[src/rtl/rename_pkg.sv]
// rename_pkg: shared defaults and record types for the rename stage.
package rename_pkg;
  localparam int DEF_ARCH_REGS = 32;
  localparam int DEF_PHYS_REGS = 64;
  localparam int DEF_CKPT = 4;
  localparam int DEF_PW = $clog2(DEF_PHYS_REGS);
  localparam int DEF_TW = $clog2(DEF_CKPT);
  typedef struct packed {
    logic valid;
    logic hit;
    logic [DEF_TW-1:0] tag;
  } br_result_t;
  typedef struct packed {
    logic valid;
    logic [DEF_PW-1:0] idx;
  } p_reg_t;
endpackage

[src/rtl/rename_ff1.sv]
// rename_ff1: lowest-set-bit finder returning {found, idx}.
module rename_ff1 #(
  parameter int WIDTH = 8,
  localparam int IW = $clog2(WIDTH)
) (
  input  logic [WIDTH-1:0] vec,
  output logic             found,
  output logic [IW-1:0]    idx
);
  always_comb begin
    found = |vec;
    idx = '0;
    for (int i = WIDTH - 1; i >= 0; i--) if (vec[i]) idx = IW'(i);
  end
endmodule

[src/rtl/rename_multi_ckpt.sv]
// rename_multi_ckpt: RAT/free-list rename with nested branch checkpoints.
module rename_multi_ckpt
  import rename_pkg::*;
#(
  parameter int NUM_ARCH_REGS = DEF_ARCH_REGS,
  parameter int NUM_PHYS_REGS = DEF_PHYS_REGS,
  parameter int NUM_CKPT = DEF_CKPT,
  localparam int AW = $clog2(NUM_ARCH_REGS),
  localparam int PW = $clog2(NUM_PHYS_REGS),
  localparam int TW = $clog2(NUM_CKPT)
) (
  input  logic          clk,
  input  logic          rst_i,
  input  logic          in_valid_i,
  output logic          in_ready_o,
  input  logic          in_rs1_valid_i,
  input  logic          in_rs2_valid_i,
  input  logic          in_rd_valid_i,
  input  logic [AW-1:0] in_rs1_i,
  input  logic [AW-1:0] in_rs2_i,
  input  logic [AW-1:0] in_rd_i,
  input  logic          in_is_branch_i,
  output logic          out_valid_o,
  output logic [PW-1:0] out_prs1_o,
  output logic [PW-1:0] out_prs2_o,
  output logic          out_prs1_rdy_o,
  output logic          out_prs2_rdy_o,
  output logic [PW-1:0] out_prd_o,
  output logic [PW-1:0] out_prd_old_o,
  output logic [TW-1:0] out_br_tag_o,
  input  logic          wb_valid_i,
  input  logic [PW-1:0] wb_preg_i,
  input  logic          commit_valid_i,
  input  logic [PW-1:0] commit_prd_old_i,
  input  logic          br_valid_i,
  input  logic          br_hit_i,
  input  logic [TW-1:0] br_tag_i
);
  logic [PW-1:0] rat_q [NUM_ARCH_REGS];
  logic [PW-1:0] rat_upd [NUM_ARCH_REGS];
  logic [PW-1:0] rat_n [NUM_ARCH_REGS];
  logic [PW-1:0] ckpt_rat [NUM_CKPT][NUM_ARCH_REGS];
  logic [NUM_PHYS_REGS-1:0] free_q, free_n, rdy_q, rdy_n;
  logic [NUM_PHYS_REGS-1:0] amask_q [NUM_CKPT];
  logic [NUM_PHYS_REGS-1:0] amask_n [NUM_CKPT];
  logic [NUM_CKPT-1:0] older_q [NUM_CKPT];
  logic [NUM_CKPT-1:0] older_n [NUM_CKPT];
  logic [NUM_CKPT-1:0] cv_q, cv_n;
  logic need_preg, pf_found, sf_found, accept, alloc_go, br_go, mispredict, hit;
  logic [PW-1:0] alloc;
  logic [TW-1:0] slot;
  rename_ff1 #(.WIDTH(NUM_PHYS_REGS)) u_pf (
    .vec  (free_q & ~NUM_PHYS_REGS'(1)),
    .found(pf_found),
    .idx  (alloc)
  );
  rename_ff1 #(.WIDTH(NUM_CKPT)) u_sf (
    .vec  (~cv_q),
    .found(sf_found),
    .idx  (slot)
  );
  assign need_preg = in_rd_valid_i && in_rd_i != '0;
  assign in_ready_o = !(need_preg && !pf_found) && !(in_is_branch_i && !sf_found)
                      && !(br_valid_i && !br_hit_i);
  assign accept = in_valid_i && in_ready_o;
  assign out_valid_o = accept;
  assign alloc_go = accept && need_preg;
  assign br_go = accept && in_is_branch_i;
  assign mispredict = br_valid_i && !br_hit_i && cv_q[br_tag_i];
  assign hit = br_valid_i && br_hit_i && cv_q[br_tag_i];
  assign out_prs1_o = (in_rs1_valid_i && in_rs1_i != '0) ? rat_q[in_rs1_i] : '0;
  assign out_prs2_o = (in_rs2_valid_i && in_rs2_i != '0) ? rat_q[in_rs2_i] : '0;
  assign out_prs1_rdy_o = rdy_q[out_prs1_o] || (wb_valid_i && wb_preg_i == out_prs1_o);
  assign out_prs2_rdy_o = rdy_q[out_prs2_o] || (wb_valid_i && wb_preg_i == out_prs2_o);
  assign out_prd_o = need_preg ? alloc : '0;
  assign out_prd_old_o = need_preg ? rat_q[in_rd_i] : '0;
  assign out_br_tag_o = slot;
  always_comb begin
    rat_upd = rat_q;
    if (alloc_go) rat_upd[in_rd_i] = alloc;
    rat_n = rat_upd;
    if (mispredict) rat_n = ckpt_rat[br_tag_i];
    free_n = free_q;
    if (alloc_go) free_n[alloc] = 1'b0;
    if (mispredict) free_n = free_n | amask_q[br_tag_i];
    if (commit_valid_i && commit_prd_old_i != '0) free_n[commit_prd_old_i] = 1'b1;
    rdy_n = rdy_q;
    if (alloc_go) rdy_n[alloc] = 1'b0;
    if (wb_valid_i && wb_preg_i != '0) rdy_n[wb_preg_i] = 1'b1;
    cv_n = cv_q;
    amask_n = amask_q;
    older_n = older_q;
    for (int k = 0; k < NUM_CKPT; k++) begin
      if (alloc_go && cv_q[k]) amask_n[k][alloc] = 1'b1;
      if (mispredict && (TW'(k) == br_tag_i || older_q[k][br_tag_i])) cv_n[k] = 1'b0;
    end
    if (br_go) begin
      cv_n[slot] = 1'b1;
      amask_n[slot] = '0;
      older_n[slot] = cv_q;
    end
    if (hit) cv_n[br_tag_i] = 1'b0;
    // a resolved slot is no longer anyone's ancestor
    if (hit || mispredict) for (int k = 0; k < NUM_CKPT; k++) older_n[k][br_tag_i] = 1'b0;
  end
  always_ff @(posedge clk or posedge rst_i) begin
    if (rst_i) begin
      for (int i = 0; i < NUM_ARCH_REGS; i++) rat_q[i] <= PW'(i);
      free_q <= {NUM_PHYS_REGS{1'b1}} << NUM_ARCH_REGS;
      rdy_q <= '1;
      cv_q <= '0;
      for (int k = 0; k < NUM_CKPT; k++) begin
        amask_q[k] <= '0;
        older_q[k] <= '0;
      end
    end else begin
      rat_q <= rat_n;
      free_q <= free_n;
      rdy_q <= rdy_n;
      cv_q <= cv_n;
      amask_q <= amask_n;
      older_q <= older_n;
    end
  end
  always_ff @(posedge clk) if (br_go) ckpt_rat[slot] <= rat_upd;
endmodule

[config.mk]
export PLATFORM = ihp-sg13g2
export DESIGN_NAME = rename_multi_ckpt
export DESIGN_NICKNAME = d
export VERILOG_FILES = /design/src/rtl/rename_pkg.sv /design/src/rtl/rename_ff1.sv /design/src/rtl/rename_multi_ckpt.sv
export SDC_FILE = /design/constraint.sdc
export NUM_CORES = 2
export LEC_CHECK = 0
export ABC_AREA = 1
export ABC_CLOCK_PERIOD_IN_PS = 32100
export BUFFER_PORTS_ARGS = -buffer_cell sg13g2_buf_4
export CORE_ASPECT_RATIO = 0.6
export CORE_MARGIN = 20
export CORE_UTILIZATION = 45
export DETAILED_ROUTE_END_ITERATION = 7
export PLACE_DENSITY = 0.7
export SYNTH_ARGS = -nofsm -noshare
export SYNTH_HDL_FRONTEND = slang
export SYNTH_HIERARCHICAL = 1
export SYNTH_SLANG_ARGS = --single-unit
[constraint.sdc]
create_clock -name clk -period 32.1 [get_ports clk]
set_input_delay 8.025 -clock clk [delete_from_list [all_inputs] [get_ports clk]]
set_output_delay 8.025 -clock clk [all_outputs]
set_load 0.05 [all_outputs]
==> results.md <==
Pwr:
- Of the total power, the clock network draws 25.5%.
- The share of total power consumed by net switching is 26.6%.
- The power share of the combinational group is 18.1%.
- For this design the total switching power over the nets is 0.00165 W.
- The fraction of power consumed by sequential logic is 56.4%.
- The cell-internal power is 0.00454 W.
- The power density normalized to cell area is 44.5 nW/um^2.
- The leakage power of the design is 9250 nW.
- The worst vdd rail ir drop is 1.40 mV.

STA:
- The slew of the pin with the lowest slew margin is 1150 ps.
- The number of max-fanout violations in the final report came to 1.
- The worst path meets setup with 12850 ps of slack.
- The total negative slack for setup checks is 0 ps.
- The total count of hold-check failures in the final report is 0.
- After layout, the minimum clock period comes to 19250 ps.
- Dividing the final minimum period by the clock period gives 60.0%.
- The final count of negative-setup-slack endpoints is 0.
- The worst max-slew margin expressed relative to the limit is 54.1%.
- Setup repair after global routing left no endpoint under its margin.
- On the final layout, the worst clock skew is 34.2 ps.
- The final max-slew violation count was 0.
- The highest attainable clock frequency is 0.0519 GHz.

Clocking:
- The clock tree from TritonCTS is done.
- The number of hold buffers added after CTS was 0.
- The clock slew at the register clock pins of the worst setup and hold paths is 20 ps.
- The clock drives 1355 sinks.
- The root buffer cell is sg13g2_buf_16.
- The clock passes through at most 4 buffers.
- The number of buffers inserted during clock tree synthesis is 219.
- The H-tree was split into 5 levels.
- The clock latency on the worst-skew pair is 460 ps.
- In this run the post-CTS setup repair buffer count came out at 0.
- The number of resized instances in the post-cts repair step is 0.

Setup path:
- The worst setup path is captured at a primary output.
- The worst setup path is of the input pin to primary output kind.
- The most repeated library cell on the critical path is sg13g2_buf_1.
- The maximum single-stage delay on the critical path is 290 ps.
- The signal on the critical path passes through buf_4 > buf_1 > buf_1 > buf_1 > buf_1 > buf_1 > a21oi_1 > o21ai_1 > nand3_1 > nand3_1 > nand2_1 > nor2_1 > nor2_1 > buf_1 > buf_1 > nand2_1 > nand3_1 > a21oi_1 > a21oi_1 > nand2_1 > nand3_1 > nand3_1 > buf_4.
- The data arrival at the endpoint of the critical path is 11220 ps.
- The slowest library cell on the worst path is sg13g2_nor2_1.
- STA classifies the critical path startpoint as an input pin.
- The largest fanout on the critical path is 8.
- For the worst setup path, the data required time is 24070 ps.

GRT:
- Across every metal layer, demand over resource in global routing totals 13.0%.
- The maximum number of pins on one net before global-route repair is 17.
- The number of antenna violations at the first check in global routing is 0.
- The first global-routing pass estimated 485 mm of wire.
- The via count of the first global-routing pass is 61500.
- For this run the aggregate overflow at the end of global routing stands at 0.

Place:
- The number of buffer cells added on primary ports is 69.
- Once placement finished, the instance area stood at 129000 um^2.
- The wire-length estimate of the detail-placed layout is 266 mm.
- The number of placed instances, taps included, is 8785.
- At the placement stage, the worst setup path has a slack of 12990 ps.
- The last weighted congestion value of the routability-driven placer is 0.621.

Synthesis:
- By area the synthesized netlist is led by sg13g2_dfrbpq_1 53%, sg13g2_a21oi_1 11%, sg13g2_nor2_1 7.1%.
- In the synthesized netlist the dominant register cell turns out to be sg13g2_dfrbpq_1.
- The share of synthesized area in the top cell type comes to 53.4%.
- The synthesized netlist cell count is 7893.
- Summed over all instances, the cell type with the most area after synthesis is sg13g2_dfrbpq_1.
- The post-synthesis instance area is 124000 um^2.
- The per-instance average area after synthesis is 15.8 um^2.
- The number of distinct library cell variants in the gate-level netlist after synthesis is 35.
- The number of storage elements in the synthesis netlist is 1355.
- The synthesis warning total is 5.
- The part of the Yosys area used for sequential elements is 53.4%.

Detailed routing:
- The detailed-route vias per instance is 6.81.
- The detailed router placed 61400 vias in this run.
- After detailed routing, the average wire length per cell comes to 37.2 um.
- For this run, the detailed router's first-pass iteration total came to 5.
- The antenna violation net count after detailed routing is 0.
- In the routed design, unresolved DRC markers number 0.
- After the first detailed-routing iteration, the DRC count stood at 4371.
- Summed over all layers, the routed wires come to 335 mm.

Floorplan:
- The width of the die is 719 um.
- The overall die area is 321000 um^2.
- In this run the standard cell core region covers 274000 um^2.
- The design received a total of 0 well taps at floorplan.
- The row count is 107.
- Once the floorplan was initialized, standard cells occupied 45.4% of the core.
- The number of top-level pins is 70.
- The vertical extent of the die is 447 um.

Job:
- The tool flagged a number of max-cap violations equal to 0.

Outcome:
- The flow ran to the end, but the final reports show violations.
- The checks that failed: fanout limit.

Min path:
- The min-delay analysis places its worst path in the category flip-flop to flip-flop.

Cells and area:
- The area growth from synthesis to layout is 11.9%.
- The final cell count without fillers is 9016.
- The finished cells cover 139000 um^2.
- The utilization after layout is 50.7%.
- The number of antenna diodes in the final layout is 0.
- The final layout contains 9046 nets.
- In the final layout, the share of cells above drive strength 1 is 5.62%.
-- power by group through the flow --
| stage | logic, W | clock network [W] | registers [W] |
|---|---|---|---|
| finish | 0.00112 | 0.00158 | 0.00350 |
| global route | 0.00123 | 0.00163 | 0.00353 |
| CTS | 0.00108 | 0.00157 | 0.00348 |
| detailed placement | 0.00107 | 0 | 0.00349 |
| global placement | 0.00104 | 0 | 0.00348 |
| floorplan | 0.000812 | 0 | 0.00335 |
-- state kept, by name, summed over array words and instances (netlist names) --
| signal | cells |
|---|---|
| ckpt_rat | 768 |
| amask_q | 252 |
| rat_q | 192 |
| rdy_q | 64 |
| free_q | 63 |
| older_q | 12 |
| cv_q | 4 |
-- cell usage after synthesis, drive strengths merged (47+ instances only) --
master	n
a21oi	1586
dfrbpq	1355
nor2	1236
buf	852
nand2	678
a22oi	662
inv	530
o21ai	384
nand3	272
and3	113
a21o	57
nor3	47
-- logic make-up (layout without fill, tap and decap cells) --
group / after synthesis / count (layout) / synth area share, %
xor gates and xnor gates: 9 / 9 / 0.105
AOI/OAI and AO/OA: 2726 / 2726 / 21.3
DFF: 1355 / 1355 / 53.4
and+or+nand+nor: 2419 / 2419 / 15.6
other: 2 / 770 / 0.0117
buffers and inverters: 1382 / 1737 / 9.62
-- per-layer routing --
layer	routed length (um)	share of wire [%]	global-route usage, %	vias up
Metal5	9220	2.7	1.02	-
Metal4	18600	5.5	0.602	414
Metal3	179000	53	25.8	2905
Metal2	129000	38	24.1	28800
Metal1	-	-	-	29300
-- critical path: cells and delay by family --
family / cells / cell delay (ps)
AO/OA/AOI/OAI: 4 / 360
buffers and inverters: 9 / 1590
AND/OR/NAND/NOR: 10 / 1230
-- per-stage QoR --
stage	total power, W	hold slack [ps]
3_5_place_dp	0.00457	274
3_3_place_gp	0.00452	270
2_1_floorplan	0.00417	262
5_1_grt	0.00638	285
4_1_cts	0.00614	281
6_report	0.00620	277
-- worst paths after layout --
check                             from              to  slack, ps  cells after the start
max                        in_rs2_i[2]  out_prs2_rdy_o      12850                     23
min                        amask_q[34]     amask_q[34]        280                      2
max reg2reg                 free_q[60]      free_q[51]      26990                     39
min reg2reg                amask_q[34]     amask_q[34]        280                      2
max in group asynchronous        rst_i       rat_q[45]      21780                     11
min in group asynchronous        rst_i      rat_q[155]       8080                      2
-- layout by cell type (no fill, tap or decap), drive strengths merged, types with 14 or more instances in the layout --
cell and n:
a221oi 37, a21oi 1586, buf 1205, nand4 17
a21o 57, nor2b 14, inv 532, nor3 47
nand3 272, nor2 1236, tiehi 768, dfrbpq 1355
o21ai 384, nor4 25, nand2 678, a22oi 662
and3 113
-- final cells by class --
cell class	count	area (um^2)
clock buffers	229	10400
clock inverters	2	16.3
fillers	15400	135000
inverters	530	3160
multi-input cells	5154	46000
flip-flops and latches	1355	66400
tie cells	770	5590
repair buffers	976	7580
(Power assumes the default switching activity.)
